File: config.mk
export PLATFORM = ihp-sg13g2
export DESIGN_NAME = elastic_buffer_skp
export DESIGN_NICKNAME = d
export VERILOG_FILES = /design/src/rtl/elastic_buffer_skp.sv
export SDC_FILE = /design/constraint.sdc
export NUM_CORES = 1
export LEC_CHECK = 0
export ABC_AREA = 1
export ABC_CLOCK_PERIOD_IN_PS = 1550
export BUFFER_PORTS_ARGS = -buffer_cell sg13g2_buf_4
export CAP_MARGIN = 20
export CORE_MARGIN = 20
export CORE_UTILIZATION = 37
export CTS_CLUSTER_SIZE = 8
export DETAILED_ROUTE_END_ITERATION = 10
export PLACE_DENSITY = 0.62
export SLEW_MARGIN = 25
export SYNTH_ARGS = -nofsm -noshare
export SYNTH_HDL_FRONTEND = slang
export SYNTH_SLANG_ARGS = --single-unit
export TNS_END_PERCENT = 30
File: constraint.sdc
create_clock -name local_clock -period 1.55 [get_ports local_clock]
set_input_delay 0.2325 -clock local_clock [delete_from_list [all_inputs] [get_ports local_clock]]
set_output_delay 0.2325 -clock local_clock [all_outputs]
set_load 0.02 [all_outputs]
File: src/rtl/elastic_buffer_skp.sv
// Single-clock RX elastic buffer with SKP-based rate compensation.
//
// Sits between the 8b/10b symbol aligner and the decoder. Writes (data_in_valid) and reads
// (read_enable) are independent strobes in the local_clock domain. When the buffer runs
// near full, repeated SKP symbols are dropped on the write side. When it runs near empty,
// an extra SKP is emitted on the read side right after a real SKP. This keeps occupancy
// centred. A lost write (overflow) or an empty read (underflow) is flagged and never
// corrupts stored data.
//
// Ports:
//   local_clock    - sole clock, rising edge
//   reset          - synchronous, active-high
//   data_in        - incoming symbol
//   data_in_valid  - write strobe
//   read_enable    - read strobe
//   data_out       - registered output symbol (holds when not refreshed)
//   data_out_valid - data_out carries a real or inserted symbol this cycle
//   occupancy      - number of stored entries, exact for 0..DEPTH
//   skp_added      - pulse: SKP inserted on the read side
//   skp_deleted    - pulse: SKP dropped on the write side
//   overflow       - pulse: write lost because the buffer was full
//   underflow      - pulse: read found the buffer empty
module elastic_buffer_skp #(
  parameter int unsigned            DATA_WIDTH     = 10,
  parameter int unsigned            DEPTH          = 16,
  parameter logic [DATA_WIDTH-1:0]  SKIP_SYMBOL    = 10'h1A1,
  parameter logic [DATA_WIDTH-1:0]  COMMA_SYMBOL   = 10'h1BC,
  parameter int unsigned            LOW_WATERMARK  = 4,
  parameter int unsigned            HIGH_WATERMARK = 12
) (
  input  logic                       local_clock,
  input  logic                       reset,
  input  logic [DATA_WIDTH-1:0]      data_in,
  input  logic                       data_in_valid,
  input  logic                       read_enable,
  output logic [DATA_WIDTH-1:0]      data_out,
  output logic                       data_out_valid,
  output logic [$clog2(DEPTH):0]     occupancy,
  output logic                       skp_added,
  output logic                       skp_deleted,
  output logic                       overflow,
  output logic                       underflow
);

  localparam int unsigned PtrW = $clog2(DEPTH);
  localparam int unsigned CntW = PtrW + 1;

  localparam logic [CntW-1:0] CntFull = CntW'(DEPTH);
  localparam logic [CntW-1:0] CntLow  = CntW'(LOW_WATERMARK);
  localparam logic [CntW-1:0] CntHigh = CntW'(HIGH_WATERMARK);

  // Elaboration-time sanity checks on the parameter set. Pointers wrap naturally, so DEPTH
  // has to be a power of two. A COM code equal to the SKP code would make alignment
  // symbols subject to deletion.
  if (DEPTH < 4 || (DEPTH & (DEPTH - 1)) != 0) begin : g_bad_depth
    $error("elastic_buffer_skp: DEPTH must be a power of two >= 4");
  end
  if (!(LOW_WATERMARK > 0 && LOW_WATERMARK < HIGH_WATERMARK && HIGH_WATERMARK < DEPTH))
  begin : g_bad_watermarks
    $error("elastic_buffer_skp: need 0 < LOW_WATERMARK < HIGH_WATERMARK < DEPTH");
  end
  if (COMMA_SYMBOL == SKIP_SYMBOL) begin : g_bad_codes
    $error("elastic_buffer_skp: COMMA_SYMBOL must differ from SKIP_SYMBOL");
  end

  // Storage and state
  logic [DATA_WIDTH-1:0] mem_q [DEPTH];
  logic [PtrW-1:0]       wr_ptr_q, rd_ptr_q;
  logic [CntW-1:0]       count_q, count_d;
  logic                  prev_in_skp_q;   // last valid input symbol was SKP
  logic                  last_out_skp_q;  // last real symbol read out was SKP
  logic                  inserted_q;      // an SKP was already inserted after that symbol

  // Decoded per-cycle events (all based on the pre-edge occupancy)
  logic                  in_is_skp;
  logic                  buf_full, buf_empty;
  logic                  do_delete, do_store, do_overflow;
  logic                  do_insert, do_pop, do_underflow;
  logic [DATA_WIDTH-1:0] head;

  always_comb begin
    in_is_skp = (data_in == SKIP_SYMBOL);
    buf_full  = (count_q == CntFull);
    buf_empty = (count_q == '0);
    head      = mem_q[rd_ptr_q];

    // Write side: deletion beats overflow. Requiring prev_in_skp_q means the first SKP of
    // a run is always kept, so an ordered set never loses every SKP.
    do_delete   = data_in_valid && in_is_skp && prev_in_skp_q && (count_q >= CntHigh);
    do_overflow = data_in_valid && !do_delete && buf_full;
    do_store    = data_in_valid && !do_delete && !buf_full;

    // Read side: insertion beats both underflow and a normal pop.
    do_insert    = read_enable && last_out_skp_q && !inserted_q && (count_q <= CntLow);
    do_underflow = read_enable && !do_insert && buf_empty;
    do_pop       = read_enable && !do_insert && !buf_empty;

    count_d = count_q;
    unique case ({do_store, do_pop})
      2'b10:   count_d = count_q + CntW'(1);
      2'b01:   count_d = count_q - CntW'(1);
      default: count_d = count_q;
    endcase
  end

  // Buffer contents are not reset; only pointer/count state defines validity.
  always_ff @(posedge local_clock) begin
    if (!reset && do_store) begin
      mem_q[wr_ptr_q] <= data_in;
    end
  end

  always_ff @(posedge local_clock) begin
    if (reset) begin
      wr_ptr_q       <= '0;
      rd_ptr_q       <= '0;
      count_q        <= '0;
      prev_in_skp_q  <= 1'b0;
      last_out_skp_q <= 1'b0;
      inserted_q     <= 1'b0;
      data_out       <= '0;
      data_out_valid <= 1'b0;
      skp_added      <= 1'b0;
      skp_deleted    <= 1'b0;
      overflow       <= 1'b0;
      underflow      <= 1'b0;
    end else begin
      count_q     <= count_d;
      skp_deleted <= do_delete;
      overflow    <= do_overflow;
      skp_added   <= do_insert;
      underflow   <= do_underflow;

      // Write path
      if (data_in_valid) begin
        prev_in_skp_q <= in_is_skp;
      end
      if (do_store) begin
        wr_ptr_q <= wr_ptr_q + PtrW'(1);
      end

      // Read path
      data_out_valid <= do_insert || do_pop;
      if (do_insert) begin
        data_out   <= SKIP_SYMBOL;
        inserted_q <= 1'b1;
      end else if (do_underflow) begin
        last_out_skp_q <= 1'b0;
      end else if (do_pop) begin
        data_out       <= head;
        rd_ptr_q       <= rd_ptr_q + PtrW'(1);
        inserted_q     <= 1'b0;
        last_out_skp_q <= (head == SKIP_SYMBOL);
      end
    end
  end

  assign occupancy = count_q;

endmodule
File: ihp-sg13g2_excerpts/config.mk
# Excerpt of ihp-sg13g2/config.mk
# The design's config.mk overrides what is set with ?=.
export DONT_USE_CELLS += \
sg13g2_lgcp_1 \
sg13g2_sighold \
sg13g2_slgcp_1 \
sg13g2_dfrbp_2
export IO_PLACER_V ?= Metal2
export IO_PLACER_H ?= Metal3
export MIN_ROUTING_LAYER    ?= Metal2
export MAX_ROUTING_LAYER    ?= Metal5
File: ihp-sg13g2_excerpts/tech.lef
# Excerpt of ihp-sg13g2/lef/sg13g2_tech.lef
LAYER Metal2
  TYPE ROUTING ;
  DIRECTION VERTICAL ;
  PITCH 0.48 ;
  WIDTH 0.20 ;
END Metal2
LAYER Metal3
  TYPE ROUTING ;
  DIRECTION HORIZONTAL ;
  PITCH 0.42 ;
  WIDTH 0.20 ;
END Metal3
LAYER Metal4
  TYPE ROUTING ;
  DIRECTION VERTICAL ;
  PITCH 0.48 ;
  WIDTH 0.20 ;
END Metal4
LAYER Metal5
  TYPE ROUTING ;
  DIRECTION HORIZONTAL ;
  PITCH 0.42 ;
  WIDTH 0.20 ;
END Metal5
# Excerpt of ihp-sg13g2/lef/sg13g2_stdcell.lef
SITE CoreSite
  CLASS CORE ;
  SIZE 0.48 BY 3.78 ;
END CoreSite
File: ihp-sg13g2_excerpts/setRC.tcl
# Excerpt of ihp-sg13g2/setRC.tcl
# kohm/um and pF/um, for estimates until the routed wires are extracted.
set_layer_rc -layer Metal2 -resistance 2.53519E-03 -capacitance 1.69121E-04
set_layer_rc -layer Metal3 -resistance 1.54329E-03 -capacitance 1.82832E-04
set_layer_rc -layer Metal4 -resistance 6.31424E-04 -capacitance 1.66454E-04
set_layer_rc -layer Metal5 -resistance 6.84051E-04 -capacitance 8.57431E-05
set_wire_rc -signal -resistance 2.07259E-03 -capacitance 1.73072E-04
set_wire_rc -clock -resistance 2.48603E-03 -capacitance 1.44812E-04
File: ihp-sg13g2_excerpts/cells.lib
/* Excerpt of the cell library that the flow read, with its values unchanged. Cells: for some kinds
   of gate, the type with the most instances after synthesis of the first run. Some cells of the
   worst setup path after synthesis of the first run are included. Delay tables are given for some
   arcs of that path. Other cells, attributes and tables are omitted. */
/* ihp-sg13g2/lib/sg13g2_stdcell_typ_1p20V_25C.lib */
library (sg13g2_stdcell_typ_1p20V_25C) {
  delay_model : table_lookup;
  capacitive_load_unit (1,pf);
  leakage_power_unit : "1pW";
  time_unit : "1ns";
  voltage_unit : "1V";
  nom_temperature : 25;
  nom_voltage : 1.2;
  operating_conditions (sg13g2_stdcell_typ_1p20V_25C) {
    process : 1;
    temperature : 25;
    voltage : 1.2;
  }
  lu_table_template (TIMING_DELAY_7x7ds1) {
    variable_1 : input_net_transition;
    variable_2 : total_output_net_capacitance;
  }
  cell (sg13g2_buf_8) {
    area : 23.5872;
    pin (X) {
      direction : "output";
      function : "A";
      max_capacitance : 2.4;
      timing () {
        related_pin : "A";
        timing_sense : positive_unate;
        timing_type : combinational;
        cell_fall (TIMING_DELAY_7x7ds1) {
          index_1 ("0.0186, 0.0966, 0.174, 0.3294, 0.6408, 1.263, 2.5074");
          index_2 ("0.001, 0.1872, 0.312, 0.5184, 0.864, 1.44, 2.4");
          values ( \
            "0.0630408, 0.128584, 0.164302, 0.222447, 0.319423, 0.480942, 0.749679", \
            "0.100198, 0.166951, 0.202729, 0.260967, 0.357986, 0.519298, 0.787991", \
            "0.124937, 0.193854, 0.229647, 0.287936, 0.384826, 0.546217, 0.814808", \
            "0.160674, 0.234479, 0.270332, 0.328381, 0.425315, 0.58644, 0.855168", \
            "0.209615, 0.292884, 0.329405, 0.386781, 0.483137, 0.643491, 0.912004", \
            "0.270826, 0.368124, 0.405768, 0.465241, 0.5607, 0.720198, 0.98756", \
            "0.347584, 0.465706, 0.509064, 0.569767, 0.666411, 0.82741, 1.09411" \
          );
        }
      }
    }
    pin (A) {
      direction : "input";
      capacitance : 0.00856578;
    }
  }
  cell (sg13g2_dfrbpq_1) {
    area : 48.9888;
    cell_leakage_power : 510.516;
    pin (Q) {
      direction : "output";
      function : "IQ";
      max_capacitance : 0.3;
    }
    pin (CLK) {
      direction : "input";
      capacitance : 0.00276968;
    }
    pin (D) {
      direction : "input";
      capacitance : 0.00141962;
    }
    pin (RESET_B) {
      direction : "input";
      capacitance : 0.00508666;
    }
    ff (IQ,IQN) {
      clear : "RESET_B'";
      clocked_on : "CLK";
      next_state : "D";
    }
  }
  cell (sg13g2_inv_1) {
    area : 5.4432;
    cell_leakage_power : 63.0032;
    pin (Y) {
      direction : "output";
      function : "!(A)";
      max_capacitance : 0.3;
    }
    pin (A) {
      direction : "input";
      capacitance : 0.00286745;
    }
  }
  cell (sg13g2_inv_2) {
    area : 7.2576;
    pin (Y) {
      direction : "output";
      function : "!(A)";
      max_capacitance : 0.6;
      timing () {
        related_pin : "A";
        timing_sense : negative_unate;
        timing_type : combinational;
        cell_fall (TIMING_DELAY_7x7ds1) {
          index_1 ("0.0186, 0.0966, 0.174, 0.3294, 0.6408, 1.263, 2.5074");
          index_2 ("0.001, 0.0468, 0.078, 0.1296, 0.216, 0.36, 0.6");
          values ( \
            "0.0173028, 0.0716669, 0.106156, 0.163123, 0.258475, 0.417396, 0.68226", \
            "0.0342181, 0.117249, 0.15504, 0.213225, 0.308645, 0.46743, 0.732307", \
            "0.0429622, 0.15119, 0.195612, 0.259395, 0.357625, 0.516723, 0.781222", \
            "0.0539328, 0.201876, 0.259013, 0.336465, 0.4471, 0.613105, 0.878538", \
            "0.0687964, 0.27678, 0.354385, 0.456963, 0.594909, 0.787725, 1.07158", \
            "0.0883517, 0.380479, 0.491683, 0.632519, 0.819937, 1.06572, 1.40555", \
            "0.113438, 0.515765, 0.676644, 0.88139, 1.14059, 1.48104, 1.92428" \
          );
        }
      }
    }
    pin (A) {
      direction : "input";
      capacitance : 0.00567488;
    }
  }
  cell (sg13g2_nand2_1) {
    area : 7.2576;
    cell_leakage_power : 81.2456;
    pin (Y) {
      direction : "output";
      function : "!(A*B)";
      max_capacitance : 0.3;
    }
    pin (A) {
      direction : "input";
      capacitance : 0.00288593;
    }
    pin (B) {
      direction : "input";
      capacitance : 0.00297812;
    }
  }
  cell (sg13g2_nor2_1) {
    area : 7.2576;
    cell_leakage_power : 82.9235;
    pin (Y) {
      direction : "output";
      function : "!(A+B)";
      max_capacitance : 0.3;
    }
    pin (A) {
      direction : "input";
      capacitance : 0.00304068;
    }
    pin (B) {
      direction : "input";
      capacitance : 0.00291906;
    }
  }
  cell (sg13g2_nor3_2) {
    area : 16.3296;
    pin (Y) {
      direction : "output";
      function : "!(A+B+C)";
      max_capacitance : 0.6;
      timing () {
        related_pin : "C";
        timing_sense : negative_unate;
        timing_type : combinational;
        cell_rise (TIMING_DELAY_7x7ds1) {
          index_1 ("0.0186, 0.0966, 0.174, 0.3294, 0.6408, 1.263, 2.5074");
          index_2 ("0.001, 0.0468, 0.078, 0.1296, 0.216, 0.36, 0.6");
          values ( \
            "0.0462979, 0.253526, 0.390759, 0.617562, 0.997037, 1.62928, 2.68308", \
            "0.0695274, 0.282839, 0.420789, 0.648393, 1.02916, 1.66096, 2.71514", \
            "0.0837911, 0.313448, 0.451341, 0.678827, 1.05892, 1.69223, 2.74592", \
            "0.103388, 0.372808, 0.514885, 0.74282, 1.1224, 1.75539, 2.80949", \
            "0.131708, 0.469908, 0.631673, 0.872589, 1.25616, 1.88833, 2.94145", \
            "0.171893, 0.606864, 0.806901, 1.08925, 1.50625, 2.1514, 3.20189", \
            "0.229713, 0.794729, 1.05377, 1.40776, 1.91268, 2.63493, 3.73142" \
          );
        }
      }
    }
    pin (A) {
      direction : "input";
      capacitance : 0.00575969;
    }
    pin (B) {
      direction : "input";
      capacitance : 0.0057518;
    }
    pin (C) {
      direction : "input";
      capacitance : 0.00557185;
    }
  }
  cell (sg13g2_o21ai_1) {
    area : 9.072;
    cell_leakage_power : 126.64;
    pin (Y) {
      direction : "output";
      function : "!((A1+A2)*B1)";
      max_capacitance : 0.3;
    }
    pin (A1) {
      direction : "input";
      capacitance : 0.00337155;
    }
    pin (A2) {
      direction : "input";
      capacitance : 0.0033406;
    }
    pin (B1) {
      direction : "input";
      capacitance : 0.00320963;
    }
  }
}
After elaboration in Yosys (flattened, before gate mapping)
Memory sizes are Yosys's and may differ from the RTL's. A register that Yosys moved wholly into a read port is not among the register bits.
Index checks and enable logic that the tools add are counted.
Widths: inputs -> output; s select.
{"block": "op_classes", "eq_ne": 6, "add_sub_neg": 4, "bitwise": 2, "magnitude_cmp": 2, "n_reduce_logical": 29, "n_mux": 13}
{"op": "$mux 9", "count": 3}
{"op": "$eq 10x9->1 const B", "count": 2}
{"op": "$logic_and 1x1->1", "count": 13}
{"op": "$pmux 5 s2", "count": 1}
{"op": "$add 4x1->4 const B", "count": 2}
{"op": "$mux 4", "count": 2}
{"op": "$mux 1", "count": 7}
{"op": "$logic_not 1->1", "count": 6}
{"op": "$reduce_and 2->1", "count": 3}
{"op": "$reduce_bool 2->1", "count": 3}
{"op": "$add 5x1->5 const B", "count": 1}
{"op": "$eq 5x5->1 const B", "count": 1}
{"op": "$ge 5x4->1 const B", "count": 1}
{"op": "$le 5x3->1 const B", "count": 1}
{"op": "$logic_not 5->1", "count": 1}
{"op": "$sub 5x1->5 const B", "count": 1}
{"op": "$reduce_and 3->1", "count": 1}
{"op": "$eq 2x1->1 const B", "count": 1}
{"op": "$eq 2x2->1 const B", "count": 1}
{"op": "$ne 2x2->1 const B", "count": 1}
{"op": "$not 1->1", "count": 2}
{"op": "$reduce_or 2->1", "count": 1}
{"op": "$logic_or 1x1->1", "count": 1}
{"block": "word_totals", "input_bits": 14, "out_inout_bits": 20, "word_cells": 70, "regBits": 31, "mem_bits_rw": 160, "n_memories": 1}
{"name": "mem_q", "words": 16, "width": 10, "read_ports": 1, "rd_ports_with_merged_regs": 1, "write_ports": 1, "line": "67", "source": "logic [DATA_WIDTH-1:0] mem_q [DEPTH];"}

Depth between registers and ports, before layout
Gate-level depths: netlist of the first run.
{"block": "logic_depth", "depth_word": 10, "ltp_mapped": 14, "ltp_nobuf": 11}

Least setup slack after synthesis of the first run
OpenSTA, ideal clock, no wires.
{"block": "synth_path", "kind": "reg2reg", "startpoint": "register count_q[0], in the netlist occupancy[0]", "endpoint": "memory mem_q[13][4]", "stages_incl_launch_ff": 15, "synth_period_minus_slack_ps": 1392, "slack_ps": 158, "arrival_ps": 1265, "setup_ps": 126, "n_path_buf": 3, "t_required_ps": 1424, "path_cell_list": "dfrbpq_1 -> buf_16 -> inv_8 -> nand3_1 -> nor2_2 -> nand2_2 -> nand3_1 -> buf_4 -> nor2_2 -> inv_2 -> nor3_2 -> nand2_2 -> buf_8 -> nand2_2 -> o21ai_1"}
{"block": "synth_between", "elab_chain_cells": 8}
{"element": "start: declaration", "line": "69", "source": "logic [CntW-1:0] count_q, count_d;"}
{"element": "start signal: assignment", "line": "128", "source": "count_q <= count_d;"}
{"element": "$ge 5x4->1", "line": "89", "source": "do_delete = data_in_valid && in_is_skp && prev_in_skp_q && (count_q >= CntHigh);"}
{"element": "$logic_and 1x1->1", "line": "89"}
{"element": "$logic_not 1->1", "line": "91", "source": "do_store = data_in_valid && !do_delete && !buf_full;"}
{"element": "$logic_and 1x1->1", "line": "91"}
{"element": "$logic_and 1x1->1 (*)", "line": "91"}
{"element": "$logic_and 1x1->1 (*)", "line": "108", "source": "if (!reset && do_store) begin"}
{"element": "$mux 1 (*)", "line": "108"}
{"element": "$mux 1 (not written as such) (*)", "line": "109", "source": "mem_q[wr_ptr_q] <= data_in;"}
{"element": "end: declaration", "line": "67"}
Every way passes the cells marked *; elsewhere a longest branch is shown, timed or not.

Use of the excerpt's cells after synthesis of the first run
{"cell_type": "nand2_1", "count": 243, "area_um2": 1763.6}
{"cell_type": "dfrbpq_1", "count": 195, "area_um2": 9552.8}
{"cell_type": "o21ai_1", "count": 179, "area_um2": 1623.9}
{"cell_type": "nor2_1", "count": 61, "area_um2": 442.7}
{"cell_type": "inv_1", "count": 61, "area_um2": 332.0}
{"cell_type": "buf_8", "count": 9, "area_um2": 212.3}
{"cell_type": "inv_2", "count": 5, "area_um2": 36.3}
{"cell_type": "nor3_2", "count": 3, "area_um2": 49.0}
{"cell_type": "types not in the excerpt (20)", "count": 380, "area_um2": 3728.6}
{"cell_type": "all cells", "count": 1136, "area_um2": 17741.2}

Worst setup path after synthesis of the first run, arc by arc
OpenSTA, ideal clock, no wires.
{"block": "synth_launch", "kind": "reg2reg", "launch_clk_at_ns": 0.0000}
{"cell_type": "dfrbpq_1", "arc": "CLK -> Q", "edge_in_out": "rise -> rise", "input_transition_ns": 0.0000, "fanout": 2, "load_cap_pF": 0.0373, "arc_delay_ns": 0.2511, "out_arrival_ns": 0.2511}
{"cell_type": "buf_16", "arc": "A -> X", "edge_in_out": "rise -> rise", "input_transition_ns": 0.1589, "fanout": 6, "load_cap_pF": 0.0388, "arc_delay_ns": 0.1210, "out_arrival_ns": 0.3722}
{"cell_type": "inv_8", "arc": "A -> Y", "edge_in_out": "rise -> fall", "input_transition_ns": 0.0302, "fanout": 3, "load_cap_pF": 0.0087, "arc_delay_ns": 0.0207, "out_arrival_ns": 0.3929}
{"cell_type": "nand3_1", "arc": "A -> Y", "edge_in_out": "fall -> rise", "input_transition_ns": 0.0119, "fanout": 3, "load_cap_pF": 0.0118, "arc_delay_ns": 0.0537, "out_arrival_ns": 0.4466}
{"cell_type": "nor2_2", "arc": "B -> Y", "edge_in_out": "rise -> fall", "input_transition_ns": 0.0701, "fanout": 2, "load_cap_pF": 0.0083, "arc_delay_ns": 0.0458, "out_arrival_ns": 0.4924}
{"cell_type": "nand2_2", "arc": "A -> Y", "edge_in_out": "fall -> rise", "input_transition_ns": 0.0520, "fanout": 2, "load_cap_pF": 0.0061, "arc_delay_ns": 0.0369, "out_arrival_ns": 0.5293}
{"cell_type": "nand3_1", "arc": "C -> Y", "edge_in_out": "rise -> fall", "input_transition_ns": 0.0291, "fanout": 1, "load_cap_pF": 0.0036, "arc_delay_ns": 0.0761, "out_arrival_ns": 0.6054}
{"cell_type": "buf_4", "arc": "A -> X", "edge_in_out": "fall -> fall", "input_transition_ns": 0.0590, "fanout": 5, "load_cap_pF": 0.0248, "arc_delay_ns": 0.0985, "out_arrival_ns": 0.7038}
{"cell_type": "nor2_2", "arc": "B -> Y", "edge_in_out": "fall -> rise", "input_transition_ns": 0.0349, "fanout": 2, "load_cap_pF": 0.0115, "arc_delay_ns": 0.0685, "out_arrival_ns": 0.7724}
{"cell_type": "inv_2", "arc": "A -> Y", "edge_in_out": "rise -> fall", "input_transition_ns": 0.0672, "fanout": 2, "load_cap_pF": 0.0082, "arc_delay_ns": 0.0392, "out_arrival_ns": 0.8116}
{"cell_type": "nor3_2", "arc": "C -> Y", "edge_in_out": "fall -> rise", "input_transition_ns": 0.0271, "fanout": 5, "load_cap_pF": 0.0257, "arc_delay_ns": 0.1608, "out_arrival_ns": 0.9724}
{"cell_type": "nand2_2", "arc": "A -> Y", "edge_in_out": "rise -> fall", "input_transition_ns": 0.1942, "fanout": 2, "load_cap_pF": 0.0168, "arc_delay_ns": 0.1147, "out_arrival_ns": 1.0870}
{"cell_type": "buf_8", "arc": "A -> X", "edge_in_out": "fall -> fall", "input_transition_ns": 0.0891, "fanout": 10, "load_cap_pF": 0.0550, "arc_delay_ns": 0.1159, "out_arrival_ns": 1.2030}
{"cell_type": "nand2_2", "arc": "A -> Y", "edge_in_out": "fall -> rise", "input_transition_ns": 0.0379, "fanout": 1, "load_cap_pF": 0.0033, "arc_delay_ns": 0.0287, "out_arrival_ns": 1.2316}
{"cell_type": "o21ai_1", "arc": "B1 -> Y", "edge_in_out": "rise -> fall", "input_transition_ns": 0.0234, "fanout": 1, "load_cap_pF": 0.0014, "arc_delay_ns": 0.0337, "out_arrival_ns": 1.2653}
{"block": "synth_path_end", "arrival_ns": 1.2653, "t_required_ns": 1.4236, "slack_ns": 0.1583}

==> metrics, run 1 <==
Unique masters post-synth=28; die height=approximately 260 um; pins over their fanout limit=1; CTS sink count=~200; PortBufs=33; complex-gate fraction of the synthesized area=0.1069; # Max-Cap Violations=0; VDD IR max=10.04 mV; multiplexer share of the synthesized area=0; Via Count=8192; dpl cell area=roughly 0.02 mm2; RSZ-0062 raised after global routing=yes; CTS clk-pin slew, worst paths=about 0.030 ns; Crit Path Max Fanout=8; share of post-route cells with drive strength above 1=0.1681; total wire length=35.54 mm; crit start category=register; CTS buffer count=49; yosys warns=1; power per standard cell area=614.6 mW/mm2; CTS tree=built; largest family of logic cells by synthesized area=simple AND/OR/NAND/NOR gates; maximum clock frequency=650.1 MHz; initial antenna violation count=0; post-synthesis sequential area ratio=0.5385; most common cell in the synthesized netlist=nand2_1; drt drc=0; top post-synthesis cells by area=dfrbpq_1, nand2_1, o21ai_1; # hold bufs at CTS=0; beginning of the worst hold path=data_in_valid; clk_skew=0.02109 ns; Fill cells=2828; clock root cell=buf_8; I/O Pins=34; CP required=1.79 ns; WS Path Type=register to register; post-layout util=0.4714; CP endpoint kind=register; overall power=13630 uW; Slew Limit Fails=0; worst-margin pin slew=0.3803 ns; pin count of the biggest net entering global routing=17; slew margin rel.=0.8483; final setup fails=0; Syn Area/Cell=around 16 um2; xor and xnor fraction of the mapped netlist area=0; failing checks=max-fanout violations; Die X=259.0 um; Static Leak=1.667 uW; Final period util=0.9925; Worst EP arrival=1.78 ns; run status=complete, but fails checks; Skew-Pair Late Insertion Delay=between 0.3 and 0.4 ns; largest area contributor in the netlist=dfrbpq_1; GRT overflow=0; Final Wtd Congestion=0.4771; post-synth top area share=0.5385; first-pass iteration count of the detailed router=4; HPWL Detailed=27.07 mm; vias per cell=approximately 5.4; area delta synth->final=25.05%; # Taps=0; synthesis-stage register bit count=195; Final min period=between 1.5 and 2 ns; CTS max path bufs=3; Post-Syn Area=0.01774 mm2; n_diodes=0; first-pass GRT wire length=around 55 mm; Final Hold Vio Count=0; main flop type after synthesis=dfrbpq_1; core area=0.04706 mm2; Total GRT Usage=0.07130; simple-gate area share of the yosys netlist=0.2778; Routed Antenna Nets=0; Commonest cells post-synth=nand2_1, dfrbpq_1, o21ai_1, nand3_1, nand2b_1; Initial Utilization=0.3770; Final Net Count=1518; routed length per placed instance=23.61 um; fin area=0.02218 mm2; Initial DRC Count=328; cells after synthesis=1136; Hold Path Class=primary input to register; vias in the first global route=8404; CTS HTree Levels=5; row count=57; die area=0.06707 mm2
==> final cells by class <==
class	count	area [um2]	area share
tie	195	1415	0.06379
clock buffer	49	1504	0.06780
inverter	70	439.1	0.01979
sequential	195	9558	0.4308
timing repair buffer	204	2364	0.1066
clock inverter	3	16.33	0.0007361
multi-input combinational	789	6887	0.3105
==> cells in the final DEF (no fill, tap or decap) <==
cell type  count
nor3_1        10
nand3b_1      21
inv_2          5
nand2_1      233
inv_8          3
nand2b_1      62
nand3_1      103
buf_4         56
buf_1         93
buf_16        18
a21oi_2        1
or4_1          1
nor3_2         3
nand2_2       61
tiehi        195
dfrbpq_1     192
nor2b_2        3
nand2b_2       1
buf_8         54
and2_1         1
nand4_1        1
nor2_1        58
inv_4          2
nor2_2         9
inv_1         63
o21ai_1      179
a21oi_1       29
dfrbpq_2       3
buf_2         32
and2_2         2
nor2b_1       11
==> worst paths after layout <==
kind                                        to  cells past startpoint  slack [ns]
worst min register to register     mem_q[4][5]                      2        0.28
worst max register to register  last_out_skp_q                     12        0.01
worst max-delay path            last_out_skp_q                     12        0.01
worst min-delay path             prev_in_skp_q                      2        0.04
==> per-stage QoR <==
step	TNS [ns]	cells	setup slack, ns	hold slack (ns)
after floorplan	0	1330	0.1583	0.2571
after global placement	-0.2525	1439	-0.06030	0.2747
after detailed placement	-1.377	1440	-0.2973	0.2789
after CTS	-0.03872	1494	-0.02294	0.0001400
after global routing	-0.09410	1505	-0.05715	0.01409
final	0	1505	0.01169	0.03970
==> worst max-delay path, cell delays in order (launching register included) <==
cell      delay [ns]
dfrbpq_2        0.24
buf_8           0.13
buf_8           0.09
buf_1           0.08
nor2_1          0.04
nand3b_1        0.10
nand3_1         0.07
nand3_1         0.23
nand2_2         0.09
nand2_2         0.06
nor2_2          0.05
nand3_1         0.12
a21oi_1         0.11
==> repair_timing <==
action	CTS	global route
resized for setup	13	47
cloned	0	0
setup endpoints to repair	30	140
pin swaps	4	17
setup buffers	2	12
==> routing by layer <==
metal,wire [um],part of all wire,global-route usage,up-vias
Metal4,909,0.026,0.001888,0
Metal3,15870,0.45,0.1171,124
Metal2,18750,0.53,0.1717,3692
Metal1,-,-,-,4376
Metal5,0,0,0,-
==> flip-flops by register name, summed over array words and instances (netlist names), named ones only <==
register	flops
mem_q	160
data_out	10
occupancy	5
rd_ptr_q	4
wr_ptr_q	4
data_out_valid	1
inserted_q	1
last_out_skp_q	1
overflow	1
prev_in_skp_q	1
skp_added	1
skp_deleted	1
underflow	1
==> cell families (layout without fill, tap and decap cells) <==
family	Yosys count	count (layout)
other cells	1	195
simple gates	580	580
flops	195	195
buf+inv	151	326
compound gates	209	209
==> where the power goes <==
group	internal, uW	total [uW]	switching (uW)
clock	3070	4600	1530
combinational	669	1530	858
sequential	7350	7500	157
No activity file was read; power rests on OpenSTA's default activity.
==> run 2: changes to the inputs <==
CORE_UTILIZATION = 35   (was 37)
PLACE_DENSITY = 0.59   (was 0.62)
==> metrics, run 2 (same netlist as run 1, synthesis figures left out) <==
run status=complete, but fails checks; failing checks=max-fanout violations; power per standard cell area=slightly above 600 mW/mm2; Sum Neg Setup Slack=0 ns; die height=~270 um; Final Net Count=1522; RSZ-0062 raised after global routing=yes; Final Hold Vio Count=0; die area=0.07030 mm2; Routed Antenna Nets=0; Largest Register=mem_q; overall power=around 14000 uW; slew margin rel.=0.8241; clock root cell=buf_8; area delta synth->final=25.34%; Slew Limit Fails=0; maximum clock frequency=between 600 and 700 MHz; CTS tree=built; CTS max path bufs=3; CTS sink count=195; Hold Path Class=primary input to register; core area=~0.049 mm2; # Max-Cap Violations=0; Total GRT Usage=0.06696; first-pass GRT wire length=54.43 mm; Die X=about 270 um; routed length per placed instance=around 23 um; crit start category=register; max reg flops=160; worst-margin pin slew=0.4412 ns; final setup fails=0; routed wl Metal3=roughly 16 mm; first-pass iteration count of the detailed router=4; Via Count=8042; Layout Cells excl Fill=1509; # Taps=0; vias in the first global route=8231; CTS HTree Levels=5; most frequent cells in the layout=nand2_1, tiehi, dfrbpq_1; Worst EP arrival=1.69 ns; share of post-route cells with drive strength above 1=0.1643; I/O Pins=34; WS Path Type=register to register; Final period util=0.9397; initial antenna violation count=0; clk_skew=0.005415 ns; Metal4 wire length=943 um; Final Wtd Congestion=between 0.4 and 0.5; Initial DRC Count=307; GRT overflow=0; Final min period=1.457 ns; Placed Cells=1440; CP endpoint kind=register; Skew-Pair Late Insertion Delay=0.37 ns; CTS clk-pin slew, worst paths=around 0.03 ns; Static Leak=1.802 uW; pin count of the biggest net entering global routing=17; row count=58; worst hold slack=roughly 0.048 ns; CTS buffer count=49; n_diodes=0; Metal2 WL=18.52 mm; Crit Path Max Fanout=4; vias per cell=approximately 5.3; PortBufs=33; pins over their fanout limit=1; HPWL Detailed=26.99 mm; drt drc=0; Initial Utilization=0.3602; leading cell type in the layout, fill and taps excluded=nand2_1; Fill cells=3002; VDD IR max=10.59 mV; total wire length=~35 mm; CP required=about 1.8 ns; post-layout util=0.4515
## run 2: cell count changes in the layout (fill, tap and decap cells not counted), moves of 2 or more
cell           before  now
buf_2              32   29
nand2_2            61   56
buf_16             18   16
dlygate4sd3_1       0    3
buf_8              54   61
nand2_1           233  238
## run 2: layer usage
layer,part of all wire,global-route usage
Metal2,0.53,0.1609
Metal3,0.45,0.1114
Metal4,0.027,0.0004941
Metal5,0,0
## run 2: area by class of cell
class                           instances  area [um2]  area share
Tie cell                              195        1415     0.06364
Sequential cell                       195        9560      0.4299
Clock inverter                          3       16.33   0.0007343
Clock buffer                           49        1504     0.06764
Inverter                               70       430.0     0.01934
Timing Repair Buffer                  208        2446      0.1100
Multi-Input combinational cell        789        6866      0.3087
## run 2: path summary, 6_finish.rpt
| check | cells past startpoint | to | startpoint | slack, ns |
|---|---|---|---|---|
| setup / recovery | 13 | mem_q[15][8] | occupancy[2] | 0.09 |
| setup reg to reg | 13 | mem_q[15][8] | occupancy[2] | 0.09 |
| hold reg to reg | 2 | mem_q[15][1] | mem_q[15][1] | 0.28 |
| hold / removal | 3 | mem_q[7][6] | data_in[6] | 0.05 |
## run 2: per-stage QoR
| stage | cell area, um2 | setup WS [ns] |
|---|---|---|
| after detailed placement | 20230 | -0.1590 |
| after CTS | 21780 | -0.06324 |
| after global routing | 22240 | -0.03024 |
| final | 22240 | 0.09346 |
| after global placement | 20220 | -0.01572 |
| after floorplan | 19150 | 0.1583 |
## run 2: worst max-delay path, stage by stage, from the launching register on
cell	delay [ns]
dfrbpq_2	0.23
inv_8	0.03
nand3_1	0.05
nor2_2	0.05
nand2_2	0.04
nand3_1	0.19
nor2_2	0.12
nand2_2	0.07
nor2_2	0.08
buf_2	0.10
nand2_2	0.07
buf_4	0.11
buf_1	0.08
o21ai_1	0.09
## run 2: where the power goes
part | total (uW) | switching (uW) | internal, uW
registers | 7500 | 153 | 7350
clock network | 4620 | 1550 | 3070
logic | 1460 | 829 | 632
total | 13600 | 2530 | 11000
## run 2: timing repair
| action | 4_1_cts | 5_1_grt |
|---|---|---|
| setup buffers | 0 | 14 |
| gates resized for setup | 11 | 54 |
| endpoints found under the setup margin | 37 | 168 |
| hold endpoints to repair | 0 | 2 |
| hold buffers | 0 | 3 |
| pin swaps | 0 | 15 |
